--- config.mk ---
export PLATFORM = ihp-sg13g2
export DESIGN_NAME = sparc_exu_div_iter
export DESIGN_NICKNAME = d
export VERILOG_FILES = /design/src/rtl/sparc_exu_div_iter.sv
export SDC_FILE = /design/constraint.sdc
export NUM_CORES = 1
export LEC_CHECK = 0
export ABC_AREA = 1
export BUFFER_PORTS_ARGS = -buffer_cell sg13g2_buf_2
export CORE_MARGIN = 30
export CORE_UTILIZATION = 47
export DETAILED_ROUTE_END_ITERATION = 10
export HOLD_SLACK_MARGIN = 0.06
export PLACE_DENSITY_LB_ADDON = 0.08
export SLEW_MARGIN = 10
export SYNTH_ARGS = -nofsm -noshare
export SYNTH_HDL_FRONTEND = slang
export SYNTH_SLANG_ARGS = --single-unit
--- constraint.sdc ---
create_clock -name clk -period 2.75 [get_ports clk]
set_input_delay 0.1375 -clock clk [delete_from_list [all_inputs] [get_ports clk]]
set_output_delay 0.1375 -clock clk [all_outputs]
set_load 0.05 [all_outputs]
--- src/rtl/sparc_exu_div_iter.sv ---
// sparc_exu_div_iter: iterative 64/32 restoring divider with overflow/zero detection, 35-cycle latency.
// Define EXU_SDIV_EN to enable signed (SDIV) support; otherwise every operation is UDIV.
module sparc_exu_div_iter (
    input  logic        clk,
    input  logic        arst_l,
    input  logic        div_start_e,
    input  logic [3:0]  div_thr_e,
    input  logic        div_signed_e,
    input  logic [31:0] yreg_mdq_y_e,
    input  logic [31:0] div_rs1_e,
    input  logic [31:0] div_rs2_e,
    input  logic        div_kill,
    output logic        div_busy,
    output logic        div_done,
    output logic [31:0] div_result,
    output logic [3:0]  div_thr_out,
    output logic        div_ovf,
    output logic        div_zero
);
    typedef enum logic [2:0] {IDLE, SETUP, ITER, FIX, DONE} state_t;
    state_t      state;
    logic [4:0]  cnt;
    logic [31:0] hi, lo, dvsr, abs_hi, abs_lo, abs_dvsr, fix_res, hi_next;
    logic [32:0] trial;
    logic        ovf_s, ge, fix_ovf;
`ifdef EXU_SDIV_EN
    logic        sgn, neg, dvd_neg, dvs_neg, pos_sat, neg_sat;
    always_comb begin
        dvd_neg = sgn & hi[31];
        dvs_neg = sgn & dvsr[31];
        {abs_hi, abs_lo} = dvd_neg ? -{hi, lo} : {hi, lo};
        abs_dvsr = dvs_neg ? -dvsr : dvsr;
        pos_sat = ovf_s | lo[31];
        neg_sat = ovf_s | (lo > 32'h8000_0000);
        fix_ovf = !sgn ? ovf_s : neg ? neg_sat : pos_sat;
        fix_res = !sgn ? (ovf_s ? 32'hffff_ffff : lo) :
                  neg  ? (neg_sat ? 32'h8000_0000 : -lo) :
                         (pos_sat ? 32'h7fff_ffff : lo);
    end
`else
    logic unused_signed;
    assign unused_signed = div_signed_e;
    always_comb begin
        abs_hi   = hi;
        abs_lo   = lo;
        abs_dvsr = dvsr;
        fix_ovf  = ovf_s;
        fix_res  = ovf_s ? 32'hffff_ffff : lo;
    end
`endif
    // hi holds the partial remainder; lo shifts dividend bits out and quotient bits in
    always_comb begin
        trial   = {hi, lo[31]};
        ge      = trial >= {1'b0, dvsr};
        hi_next = ge ? trial[31:0] - dvsr : trial[31:0];
    end
    assign div_busy = state != IDLE;
    assign div_done = state == DONE;
    always_ff @(posedge clk or negedge arst_l) begin
        if (!arst_l) begin
            state       <= IDLE;
            cnt         <= '0;
            hi          <= '0;
            lo          <= '0;
            dvsr        <= '0;
            ovf_s       <= 1'b0;
            div_result  <= '0;
            div_thr_out <= '0;
            div_ovf     <= 1'b0;
            div_zero    <= 1'b0;
`ifdef EXU_SDIV_EN
            sgn         <= 1'b0;
            neg         <= 1'b0;
`endif
        end else if (div_kill) begin
            state    <= IDLE;
            cnt      <= '0;
            div_ovf  <= 1'b0;
            div_zero <= 1'b0;
        end else begin
            case (state)
                IDLE: if (div_start_e) begin
                    state       <= SETUP;
                    hi          <= yreg_mdq_y_e;
                    lo          <= div_rs1_e;
                    dvsr        <= div_rs2_e;
                    div_thr_out <= div_thr_e;
                    div_result  <= '0;
                    div_ovf     <= 1'b0;
                    div_zero    <= 1'b0;
`ifdef EXU_SDIV_EN
                    sgn         <= div_signed_e;
`endif
                end
                SETUP: if (dvsr == '0) begin
                    state    <= DONE;
                    div_zero <= 1'b1;
                end else begin
                    state <= ITER;
                    hi    <= abs_hi;
                    lo    <= abs_lo;
                    dvsr  <= abs_dvsr;
                    ovf_s <= abs_hi >= abs_dvsr;
`ifdef EXU_SDIV_EN
                    neg   <= dvd_neg ^ dvs_neg;
`endif
                end
                ITER: begin
                    hi    <= hi_next;
                    lo    <= {lo[30:0], ge};
                    cnt   <= cnt + 5'd1;
                    state <= cnt == 5'd31 ? FIX : ITER;
                end
                FIX: begin
                    state      <= DONE;
                    div_result <= fix_res;
                    div_ovf    <= fix_ovf;
                end
                DONE:    state <= IDLE;
                default: state <= IDLE;
            endcase
        end
    end
endmodule
After elaboration in Yosys (flattened, before gate mapping). Index checks and enable logic that the tools add are counted.

Output and inout port bits: 40. Logic and storage cells: 59. Register bits: 143. Input port bits: 105.

Order comparisons: 2. Muxes and demuxes: 21. Reduce and logical (&&, ||, !) cells: 14. Equality and inequality tests: 8. $add $sub $neg: 2. Bitwise logic cells: 2.

Operators with widths (number): $pmux 32 s2 (3); $mux 32 (5); $ge 33x32->1 (1); $ge 32x32->1 (1); $logic_not 32->1 (1); $sub 32x32->32 (1); $reduce_and 3->1 (5); $pmux 3 s4 (1); $mux 5 (2); $mux 3 (3); $reduce_bool 3->1 (3); $eq 3x2->1 const B (2); $ne 3x3->1 const B (2); $reduce_bool 2->1 (3); $add 5x1->5 const B (1); $eq 5x5->1 const B (1); $mux 1 (5); $pmux 1 s2 (2); $eq 3x1->1 const B (1); $eq 3x3->1 const B (1); $logic_not 3->1 (1); $ne 2x2->1 const B (1); $not 1->1 (2); $reduce_and 2->1 (1).

Logic depth before layout (Yosys ltp). Gate-level depths: netlist of the first run.

Word-level depth: 4. Gate-level depth with buffers: 41. Depth with buffers taken out: 39.

Worst setup path after synthesis of the first run. OpenSTA, ideal clock, no wires.

Kind: register -> register. Start: reg dvsr[2] (netlist: abs_dvsr[2]). End: reg hi[15] (netlist: abs_hi[15]). Required time: 2.625 ns. Setup slack: 0.118 ns. Buffers on the path: 4. Setup time: 0.125 ns. Period minus slack after synthesis: 2.632 ns. Arrival time: 2.507 ns. Stages on the path, launching flop included: 38. Path through: dfrbpq_1 buf_8 xnor2_1 nand2_2 nand2_2 nand2_2 nand2_2 nand3_1 nand2_2 nand3_1 nand2_2 nand3_1 nand2_2 nand3_1 nand2_2 nand3_1 nand2_2 nand3_1 [... 2 more ...] nand2_2 nand3_1 nand2_2 nand2_2 nand2_2 nand2_2 nand2_2 nand2_2 nand2_2 nand2_2 nand2_2 nand2_2 nand3_1 buf_8 buf_16 buf_16 nand4_1 a21oi_1.

Cells in the longest elaborated chain, start to end: 3. Elaborated cells between the ends (all ways): 4. Classes of those cells: 1 x add/sub; 1 x order compare; 2 x mux.

RTL lines: start, declared (RTL line 23) `logic [31:0] hi, lo, dvsr, abs_hi, abs_lo, abs_dvsr, fix_res, hi_next;`; start signal, assigned (RTL line 86) `dvsr <= div_rs2_e;`; start signal, assigned (RTL line 102) `dvsr <= abs_dvsr;`; $sub 32x32->32 / $ge 33x32->1 (equally long branches) (RTL line 55, 54); $mux 32 * (RTL line 55) `hi_next = ge ? trial[31:0] - dvsr : trial[31:0];`; $pmux 32 s2 * (RTL line 81) `case (state)`; end signal, assigned (RTL line 84) `hi <= yreg_mdq_y_e;`; end signal, assigned (RTL line 100) `hi <= abs_hi;`; end signal, assigned (RTL line 109) `hi <= hi_next;`; end, declared (RTL line 23).

Every way passes the cells marked *; elsewhere a longest branch is shown, timed or not. A chain may end at the register's enable or synchronous reset.

Worst setup path after layout of the first run.
Start: reg hi[0] (netlist: abs_hi[0]). End: reg hi[25] (netlist: abs_hi[25]).

Cells in the longest elaborated chain, start to end: 3. Elaborated cells between the ends (all ways): 4. Classes of those cells: 1 x add/sub; 1 x order compare; 2 x mux.

RTL lines (RTL line): $sub 32x32->32 / $ge 33x32->1 (equally long branches) (55, 54); $mux 32 * (55); $pmux 32 s2 * (81).

Marks and branches as above.

==> results of run 1 <==
[worst max-delay path, delay by kind of cell, from the launching register on]
kind | cells | cell delay (ns)
AO/OA/AOI/OAI | 2 | 0.11
AND/OR/NAND/NOR | 33 | 2.17
flip-flops | 1 | 0.21
buffers and inverters | 6 | 0.43
[sequential cells by signal (all words and copies together), names as in the netlist, 3 cells and up]
signal / count
cnt: 5
abs_hi: 32
abs_dvsr: 32
div_thr_out: 4
div_result: 32
state: 3
abs_lo: 32
[worst max path at each step]
stage                                  startpoint                     end  slack (ns)  cells past startpoint
after floorplan           abs_dvsr[2]$_DFFE_PN0P_  abs_hi[15]$_DFFE_PN0P_        0.12                     37
after global placement    abs_dvsr[2]$_DFFE_PN0P_  abs_hi[30]$_DFFE_PN0P_       -0.13                     35
after detailed placement  abs_dvsr[1]$_DFFE_PN0P_   abs_hi[6]$_DFFE_PN0P_       -0.14                     39
after CTS                   abs_hi[0]$_DFFE_PN0P_  abs_hi[25]$_DFFE_PN0P_        -0.1                     40
after global routing        abs_hi[0]$_DFFE_PN0P_  abs_hi[11]$_DFFE_PN0P_       -0.56                     41
final                       abs_hi[0]$_DFFE_PN0P_  abs_hi[25]$_DFFE_PN0P_       -0.29                     41
[report_power, final]
part | switching, mW | internal, mW
logic | 3.16 | 2.46
registers | 0.521 | 4.02
clock network | 0.786 | 1.74
[cells in the final DEF (no fill, tap or decap), drive strengths merged]
cell type and n:
a22oi 24, nand3 45, nor3 20, or3 1, mux2 11, and2 3, a21oi 142, nand2b 44
o21ai 112, nand3b 1, and3 2, nor2 200, dlygate4sd3 79, nand4 12, a21o 9, dfrbpq 143
xor2 10, inv 103, xnor2 19, nor2b 33, a221oi 4, buf 492, nand2 164, nor4 9
[routing by layer]
layer   up-vias  track usage [%]
Metal2     4123            20.96
Metal5        -                0
Metal1     4995                -
Metal4        0           0.6032
Metal3      261            14.02
[final cells by class]
cell class	instances	area, µm²
fillers	1812	12220
multi-input cells	865	8005
flip-flops and latches	143	7013
repair buffers	522	4988
clock buffers	49	1504
inverters	88	504.4
clock inverters	15	81.65
[what timing repair did]
| item | 4_1_cts | 5_1_grt |
|---|---|---|
| hold buffers | 75 | 4 |
| pin swaps | 27 | 19 |
| endpoints found under the setup margin | 32 | 33 |
| setup buffers | 128 | 16 |
| resized for setup | 48 | 33 |
| hold endpoints to repair | 77 | 4 |
[cells by family after synthesis]
group | synth area share (%)
flops | 43.18
mux | 1.241
xor+xnor | 2.594
buf+inv | 8.991
compound gates | 16.90
simple gates | 27.10
==> metrics.md, run 1 <==
| Metric | Value |
|---|---|
| Status | finished, violations left |
| Failing checks | fanout limit, setup timing |
| Dpl ws | -0.1400 ns |
| Total power | 12.69 mW |
| Placed Instances | 1415 |
| Reg2reg end | abs_hi[25]$_DFFE_PN0P_ |
| Inserted Diodes | 0 |
| Crit. End Element | register |
| Placeable Area | 34320 µm² |
| Syn Nets | 1280 |
| Clock Skew | 0.01088 ns |
| Total Wirelength | 40550 µm |
| Syn Area/Cell | 13.81 µm² |
| Fmax | 328.7 MHz |
| Hold_sp | yreg_mdq_y_e[6] |
| HPWL Detailed | 29120 µm |
| Hold Path Stages | 4 |
| Commonest cells in the netlist | nor2_1 (187), dfrbpq_1 (143), a21oi_1 (141) |
| Total track usage | 8.700% |
| WHS Endpoint | abs_hi[6]$_DFFE_PN0P_ |
| Num rows | 49 |
| Cells after Synth | 1175 |
| Max-cap violations | 0 |
| Tcrit/Tclk final | 110.6% |
| Top post-synthesis cells by area | dfrbpq_1 (43%), nor2_1 (8.4%), a21oi_1 (7.9%) |
| Hold Vio Cnt, Final | 0 |
| Pwr Density | 574.1 nW/µm² |
| GPL Wtd Cong | 0.5294 |
| Global route overflow | 0 |
| Initial core utilization | 47.28% |
| Setup Viol. Count Final | 33 |
| Htree depth | 5 |
| Layout Nets | 1774 |
| Yosys warning total | 1 |
| Well tap count | 0 |
| Part of the Yosys area used for sequential elements | 43.18% |
| DRT Metal2 WL | 20630 µm |
| Worst path most repeated cell | nand2_2 |
| Pleak | 919.8 nW |
| Seq cells post-synth | 143 |
| RSZ-0062 raised after global routing | yes |
| Max-fanout violation count | 1 |
| CTS Root Cell | buf_8 |
| Initial antenna violation count | 0 |
| WL/cell | 24.11 µm |
| Drt drc | 0 |
| Vias in the first global route | 9556 |
| Most common cell in the synthesized netlist | nor2_1 |
| Ys flop type | dfrbpq_1 |
| Area added between synthesis and finish | 36.17% |
| Minimum clock period | 3.042 ns |
| Fin. max-slew vios | 0 |
| Drt via density | 5.576 |
| Final WS setup | -0.2922 ns |
| Unique cell type count in the Yosys netlist | 34 |
| Highest Signal Layer | Metal4 |
| Total clock sinks | 143 |
| Reg-to-reg slack, setup | -0.29 ns |
| Placed cell areas | 17960 µm² |
| Cell area after synthesis | 16230 µm² |
| Final setup TNS | -8.425 ns |
| Clock latency on the worst-skew pair | 0.37 ns |
| Area leader, netlist | dfrbpq_1 |
| Worst min-delay path class | in -> reg |
| 1st-pass router iterations | 4 |
| Die area | 60420 µm² |
| Critical path's largest stage delay | 0.21 ns |
| Critical path fanouts, max | 7 |
| Min Hold Slack | 0.07594 ns |
| CTS tree | done |
| CTS max path bufs | 3 |
| DIE HEIGHT | 245.8 µm |
| Slew margin rel. | 79.41% |
| FF-to-FF Start | abs_hi[0]$_DFFE_PN0P_ |
| Crit Path Category | reg -> reg |
| Top-level port count | 145 |
| Worst vdd ir | 9300 µV |
| CP Launch Type | register |
| Initial drt markers | 481 |
| Clk slew on worst S/H paths | 0.03 ns |
| CTS Buf Count | 49 |
| Die Width | 245.8 µm |
| Final ANT Viol Nets | 0 |
| First-pass GRT wire length | 62220 µm |
| Metal4 WL | 1705 µm |
| WP data arrival | 3.28 ns |
| Worst Tran Pin Value | 0.5164 ns |
| Final Util | 64.39% |
| Top-area cell type share of the netlist area | 43.18% |
| Non-filler instance count after layout | 1682 |
| Largest net degree at the start of global routing | 17 |
| Vias | 9379 |
| Share of cells above drive strength 1 | 19.92% |
| Design area | 22100 µm² |
| Register-to-Register Path Depth | 41 |
| # port buffers | 143 |
| Crit-path slowest cell | dfrbpq_2 |
| Required time worst endpoint | 2.99 ns |
| Metal3 Wirelength | 18220 µm |
(Power assumes the default switching activity.)
==> run 2, diff against run 1 <==
--- a/config.mk
+++ b/config.mk
@@ -7,10 +7,13 @@
 export LEC_CHECK = 0
 export ABC_AREA = 1
 export BUFFER_PORTS_ARGS = -buffer_cell sg13g2_buf_2
+export CELL_PAD_IN_SITES_DETAIL_PLACEMENT = 2
+export CELL_PAD_IN_SITES_GLOBAL_PLACEMENT = 2
 export CORE_MARGIN = 30
-export CORE_UTILIZATION = 47
+export CORE_UTILIZATION = 33
 export DETAILED_ROUTE_END_ITERATION = 10
 export HOLD_SLACK_MARGIN = 0.06
+export MAX_ROUTING_LAYER = Metal4
 export PLACE_DENSITY_LB_ADDON = 0.08
 export SLEW_MARGIN = 10
 export SYNTH_ARGS = -nofsm -noshare
==> run 2 against run 1 <==
- the run still ends with fanout limit, setup timing unresolved
- global-route usage grew 5.2 points
- design area increased by 6.7%
- clock-buffer cell count did not move
- via count increased by 19%
- utilization fell by 16 points
- maximum frequency fell by 17%
- first-iteration DRC count up 42%
- sequential power grew 2%
- wire length rose by 57%
- clock power up 4%
- combinational power increased by 34%
- setup slack worse by 0.60 ns
- largest cell class unchanged
==> metrics.md, run 2 (synthesized netlist as in run 1, its figures left out) <==
| Metric | Value |
|---|---|
| GPL Wtd Cong | 0.6412 (was 0.5294) |
| Total Wirelength | 63480 µm (was 40550 µm) |
| CTS Buf Count | 49 (unchanged) |
| Critical path fanouts, max | 7 (unchanged) |
| Critical path's largest stage delay | 0.20 ns (was 0.21 ns) |
| Layout Nets | 1963 (was 1774) |
| Slew margin rel. | 81.70% (was 79.41%) |
| Highest Signal Layer | Metal4 (unchanged) |
| Vias in the first global route | 11700 (was 9556) |
| Most frequent cells in the layout | buf_1 (458), nor2_1 (166), buf_2 (156) (was buf_1 (276), nor2_1 (165), buf_2 (157)) |
| Min Hold Slack | 0.07534 ns (was 0.07594 ns) |
| Crit. End Element | register (unchanged) |
| RSZ-0062 raised after global routing | yes (unchanged) |
| Max-fanout violation count | 1 (unchanged) |
| Share of cells above drive strength 1 | 18.23% (was 19.92%) |
| Crit Path Category | reg -> reg (unchanged) |
| # port buffers | 143 (unchanged) |
| Well tap count | 0 (unchanged) |
| Status | finished, violations left (unchanged) |
| Buf+Inv Stages, Crit Path | 6 (unchanged) |
| Final WS setup | -0.8946 ns (was -0.2922 ns) |
| Crit-path slowest cell | dfrbpq_2 (unchanged) |
| Num rows | 58 (was 49) |
| Fin. max-slew vios | 0 (unchanged) |
| Fmax | 274.4 MHz (was 328.7 MHz) |
| Clock Skew | 0.01175 ns (was 0.01088 ns) |
| Hold Vio Cnt, Final | 0 (unchanged) |
| Register Area | 7016 µm² (was 7013 µm²) |
| Layout fillers | 3253 (was 1812) |
| Global route overflow | 0 (unchanged) |
| Max-cap violations | 0 (unchanged) |
| Design area | 23590 µm² (was 22100 µm²) |
| Pleak | 1683 nW (was 919.8 nW) |
| Area added between synthesis and finish | 45.35% (was 36.17%) |
| Initial core utilization | 33.45% (was 47.28%) |
| Reg-to-reg slack, setup | -0.89 ns (was -0.29 ns) |
| Metal3 Wirelength | 24510 µm (was 18220 µm) |
| Tcrit/Tclk final | 132.5% (was 110.6%) |
| Total clock sinks | 143 (unchanged) |
| Drt via density | 5.949 (was 5.576) |
| DRT Metal2 WL | 35310 µm (was 20630 µm) |
| Clk slew on worst S/H paths | 0.03 ns (about the same) |
| Required time worst endpoint | 3.00 ns (was 2.99 ns) |
| CTS Root Cell | buf_8 (unchanged) |
| CP Launch Type | register (unchanged) |
| Critical path's top delay family | simple AND/OR/NAND/NOR gates (unchanged) |
| Placeable Area | 48510 µm² (was 34320 µm²) |
| Worst min-delay path class | in -> async (was in -> reg) |
| CTS tree | done (unchanged) |
| DIE HEIGHT | 281.7 µm (was 245.8 µm) |
| CTS max path bufs | 3 (unchanged) |
| Initial antenna violation count | 0 (unchanged) |
| Drt drc | 0 (unchanged) |
| Largest net degree at the start of global routing | 17 (unchanged) |
| Total track usage | 13.92% (was 8.700%) |
| Metal4 WL | 3665 µm (was 1705 µm) |
| Htree depth | 5 (unchanged) |
| Die area | 79380 µm² (was 60420 µm²) |
| Reg2reg end | abs_hi[19]$_DFFE_PN0P_ (was abs_hi[25]$_DFFE_PN0P_) |
| Inserted Diodes | 0 (unchanged) |
| HPWL Detailed | 36720 µm (was 29120 µm) |
| First-pass GRT wire length | 92290 µm (was 62220 µm) |
| Final ANT Viol Nets | 0 (unchanged) |
| Area occupied by multi-input gates | 8025 µm² (was 8005 µm²) |
| Failing checks | fanout limit, setup timing (unchanged) |
| FF-to-FF Start | abs_dvsr[2]$_DFFE_PN0P_ (was abs_hi[0]$_DFFE_PN0P_) |
| Top-level port count | 145 (unchanged) |
| Pwr Density | 626.7 nW/µm² (was 574.1 nW/µm²) |
| 1st-pass router iterations | 4 (unchanged) |
| Worst Tran Pin Value | 0.4588 ns (was 0.5164 ns) |
| Initial drt markers | 683 (was 481) |
| Commonest non-fill, non-tap cell in the layout | buf_1 (unchanged) |
| Placed cell areas | 17960 µm² (about the same) |
| Minimum clock period | 3.645 ns (was 3.042 ns) |
| WP data arrival | 3.90 ns (was 3.28 ns) |
| Final setup TNS | -26.34 ns (was -8.425 ns) |
| Die Width | 281.7 µm (was 245.8 µm) |
| Worst path most repeated cell | nand2_2 (unchanged) |
| Clock latency on the worst-skew pair | 0.38 ns (was 0.37 ns) |
| Dpl ws | -0.4335 ns (was -0.1400 ns) |
| Vias | 11130 (was 9379) |
| Register-to-Register Path Depth | 40 (was 41) |
| WL/cell | 33.93 µm (was 24.11 µm) |
| Setup Viol. Count Final | 33 (unchanged) |
| Worst vdd ir | 21240 µV (was 9300 µV) |
run 2: cell type report:
cell class / count / area share, %
repair buffers: 711 / 27.36
inverters: 88 / 2.146
multi-input cells: 865 / 34.03
clock buffers: 49 / 6.377
flip-flops and latches: 143 / 29.75
clock inverters: 15 / 0.3462
run 2: report_power, final:
part	total, mW	internal, mW	switching, mW
clock network	2.64	1.74	0.891
registers	4.62	4.02	0.598
logic	7.52	3.16	4.37
run 2: what timing repair did:
item                       CTS  global route
hold endpoints to repair    82             3
setup endpoints to repair   33            34
setup buffers              312            22
gates resized for setup     39            50
hold buffers                81             3
pin swaps                   28            29
run 2: metal layers:
metal,vias up,GRT usage (%)
Metal5,-,-
Metal4,0,0.9989
Metal3,385,13.91
Metal2,5369,26.84
Metal1,5377,-
run 2: how the worst max path moves through the flow:
stage	start	endpoint	cells past startpoint	slack, ns
4_1_cts	abs_hi[0]$_DFFE_PN0P_	abs_hi[4]$_DFFE_PN0P_	40	-0.19
3_5_place_dp	abs_dvsr[2]$_DFFE_PN0P_	abs_hi[28]$_DFFE_PN0P_	36	-0.43
6_report	abs_dvsr[2]$_DFFE_PN0P_	abs_hi[19]$_DFFE_PN0P_	40	-0.89
5_1_grt	abs_dvsr[2]$_DFFE_PN0P_	abs_hi[19]$_DFFE_PN0P_	40	-1.07
2_1_floorplan	abs_dvsr[2]$_DFFE_PN0P_	abs_hi[15]$_DFFE_PN0P_	37	0.12
3_3_place_gp	abs_dvsr[2]$_DFFE_PN0P_	abs_hi[28]$_DFFE_PN0P_	36	-0.32
run 2: through the flow:
| step | std cells | power (mW) | util (%) |
|---|---|---|---|
| floorplan | 1175 | 7.847 | - |
| global placement | 1416 | 9.140 | 37.01 |
| detailed placement | 1416 | 9.243 | 37.01 |
| CTS | 1870 | 13.52 | 47.97 |
| global route | 1871 | 15.59 | 48.62 |
| finish | 1871 | 14.78 | 48.62 |
==> run 3, diff against run 2 <==
--- a/config.mk
+++ b/config.mk
@@ -7,7 +7,7 @@
 export LEC_CHECK = 0
 export ABC_AREA = 1
 export BUFFER_PORTS_ARGS = -buffer_cell sg13g2_buf_2
-export CELL_PAD_IN_SITES_DETAIL_PLACEMENT = 2
+export CELL_PAD_IN_SITES_DETAIL_PLACEMENT = 0
 export CELL_PAD_IN_SITES_GLOBAL_PLACEMENT = 2
 export CORE_MARGIN = 30
 export CORE_UTILIZATION = 33
==> run 3 against run 2 <==
- the flow still finishes with violations (fanout limit, setup timing)
- sequential power down 2%
- combinational power down 23%
- setup slack better by 0.64 ns
- utilization down 2.6 points
- critical path depth unchanged
- power down 13%
- via count down 15%
- die area unchanged
- global-route usage down 3.7 points
- register-to-register slack better by 0.64 ns
- wire length down 29%
- critical path type unchanged
- largest cell class unchanged
- largest power group unchanged
- highest routed layer unchanged
==> metrics.md, run 3 (synthesized netlist as in run 1, its figures left out) <==
| Metric | Value |
|---|---|
| Critical path's largest stage delay | 0.20 ns (about the same) |
| CTS Root Cell | buf_8 (unchanged) |
| Crit Path Category | reg -> reg (unchanged) |
| Largest net degree at the start of global routing | 17 (unchanged) |
| Commonest non-fill, non-tap cell in the layout | buf_1 (unchanged) |
| Die Width | 281.7 µm (unchanged) |
| Critical path's top delay family | simple AND/OR/NAND/NOR gates (unchanged) |
| Inserted Diodes | 0 (unchanged) |
| Initial drt markers | 364 (was 683) |
| Placed cell areas | 17960 µm² (unchanged) |
| Area added between synthesis and finish | 37.66% (was 45.35%) |
| # port buffers | 143 (unchanged) |
| Final setup TNS | -7.233 ns (was -26.34 ns) |
| Area occupied by multi-input gates | 7938 µm² (was 8025 µm²) |
| Initial antenna violation count | 0 (unchanged) |
| Total track usage | 10.20% (was 13.92%) |
| Max-fanout violation count | 1 (unchanged) |
| Clk slew on worst S/H paths | 0.03 ns (about the same) |
| Status | finished, violations left (unchanged) |
| Placeable Area | 48510 µm² (unchanged) |
| Slew margin rel. | 82.65% (was 81.70%) |
| Clock latency on the worst-skew pair | 0.37 ns (was 0.38 ns) |
| HPWL Detailed | 33740 µm (was 36720 µm) |
| Vias in the first global route | 9975 (was 11700) |
| Initial core utilization | 33.45% (unchanged) |
| Final WS setup | -0.2573 ns (was -0.8946 ns) |
| Final Util | 46.04% (was 48.62%) |
| DIE HEIGHT | 281.7 µm (unchanged) |
| Fmax | 332.5 MHz (was 274.4 MHz) |
| Die area | 79380 µm² (unchanged) |
| Drt via density | 5.484 (was 5.949) |
| CP Launch Type | register (unchanged) |
| Hold Vio Cnt, Final | 0 (unchanged) |
| Worst path most repeated cell | nand2_2 (unchanged) |
| Worst vdd ir | 9422 µV (was 21240 µV) |
| Clock Skew | 0.006629 ns (was 0.01175 ns) |
| Dpl ws | -0.2802 ns (was -0.4335 ns) |
| WL/cell | 26.01 µm (was 33.93 µm) |
| Minimum clock period | 3.007 ns (was 3.645 ns) |
| Max-cap violations | 0 (unchanged) |
| Design area | 22340 µm² (was 23590 µm²) |
| Total Wirelength | 44920 µm (was 63480 µm) |
| Layout fillers | 3041 (was 3253) |
| Top-level port count | 145 (unchanged) |
| Buf+Inv Stages, Crit Path | 5 (was 6) |
| Critical path fanouts, max | 7 (unchanged) |
| Crit-path slowest cell | dfrbpq_2 (unchanged) |
| First-pass GRT wire length | 68360 µm (was 92290 µm) |
| WP data arrival | 3.25 ns (was 3.90 ns) |
| Htree depth | 5 (unchanged) |
| Global route overflow | 0 (unchanged) |
| RSZ-0062 raised after global routing | yes (unchanged) |
| Final ANT Viol Nets | 0 (unchanged) |
| Worst Tran Pin Value | 0.4350 ns (was 0.4588 ns) |
| GPL Wtd Cong | 0.6412 (unchanged) |
| Setup Viol. Count Final | 33 (unchanged) |
| Placed Instances | 1416 (unchanged) |
| Layout Nets | 1819 (was 1963) |
| Min Hold Slack | 0.07998 ns (was 0.07534 ns) |
| Tcrit/Tclk final | 109.4% (was 132.5%) |
| Vias | 9471 (was 11130) |
| Pwr Density | 575.4 nW/µm² (was 626.7 nW/µm²) |
| Register Area | 7013 µm² (was 7016 µm²) |
| Most frequent cells in the layout | buf_1 (317), nor2_1 (171), buf_2 (158) (was buf_1 (458), nor2_1 (166), buf_2 (156)) |
| Total power | 12.85 mW (was 14.78 mW) |
| Pleak | 1767 nW (was 1683 nW) |
| Failing checks | fanout limit, setup timing (unchanged) |
| CTS Buf Count | 49 (unchanged) |
| CTS tree | done (unchanged) |
| Share of cells above drive strength 1 | 18.41% (was 18.23%) |
| 1st-pass router iterations | 4 (unchanged) |
| Total clock sinks | 143 (unchanged) |
| Fin. max-slew vios | 0 (unchanged) |
| Drt drc | 0 (unchanged) |
| Non-filler instance count after layout | 1727 (was 1871) |
| Well tap count | 0 (unchanged) |
| Num rows | 58 (unchanged) |
| CTS max path bufs | 3 (unchanged) |
| Required time worst endpoint | 3.00 ns (about the same) |
| Crit. End Element | register (unchanged) |
| Worst min-delay path class | in -> reg (was in -> async) |
-- run 3: layer usage --
metal	vias to the layer above	routed length [µm]	track usage (%)	share of wire (%)
Metal5	-	0	-	0
Metal4	0	1085	0.2511	2.4
Metal3	170	20050	11.96	45
Metal2	4219	23780	17.94	53
Metal1	5082	-	-	-
-- run 3: layout make-up --
cell class              instances  area share (%)
clock buffers                  49           6.734
multi-input cells             865           35.54
inverters                      88           2.274
repair buffers                567           23.69
flip-flops and latches        143           31.39
clock inverters                15          0.3655
-- run 3: path summary, 6_finish.rpt --
kind	start	to	slack, ns	cells past startpoint
setup reg to reg	abs_hi[0]$_DFFE_PN0P_	abs_hi[6]$_DFFE_PN0P_	-0.26	40
hold reg to reg	div_zero$_DFFE_PN0P_	div_zero$_DFFE_PN0P_	0.29	2
setup / recovery	abs_hi[0]$_DFFE_PN0P_	abs_hi[6]$_DFFE_PN0P_	-0.26	40
hold / removal	yreg_mdq_y_e[20]	abs_hi[20]$_DFFE_PN0P_	0.08	4
max in group asynchronous	arst_l	abs_dvsr[4]$_DFFE_PN0P_	1.55	5
min in group asynchronous	arst_l	abs_hi[27]$_DFFE_PN0P_	0.44	2
-- run 3: timing repair --
item	CTS	global route
setup buffers	184	7
setup endpoints to repair	33	33
pin swaps	22	17
hold buffers	80	3
hold endpoints to repair	81	3
resized for setup	33	29
-- run 3: worst min-delay path: stages --
cell,delay (ns)
buf_2,0.06
a21oi_1,0.05
nor2b_1,0.08
a21oi_1,0.07
-- run 3: where the power goes --
group | switching [mW] | internal [mW]
logic | 3.24 | 2.52
clock network | 0.809 | 1.74
registers | 0.520 | 4.02
total | 4.57 | 8.28
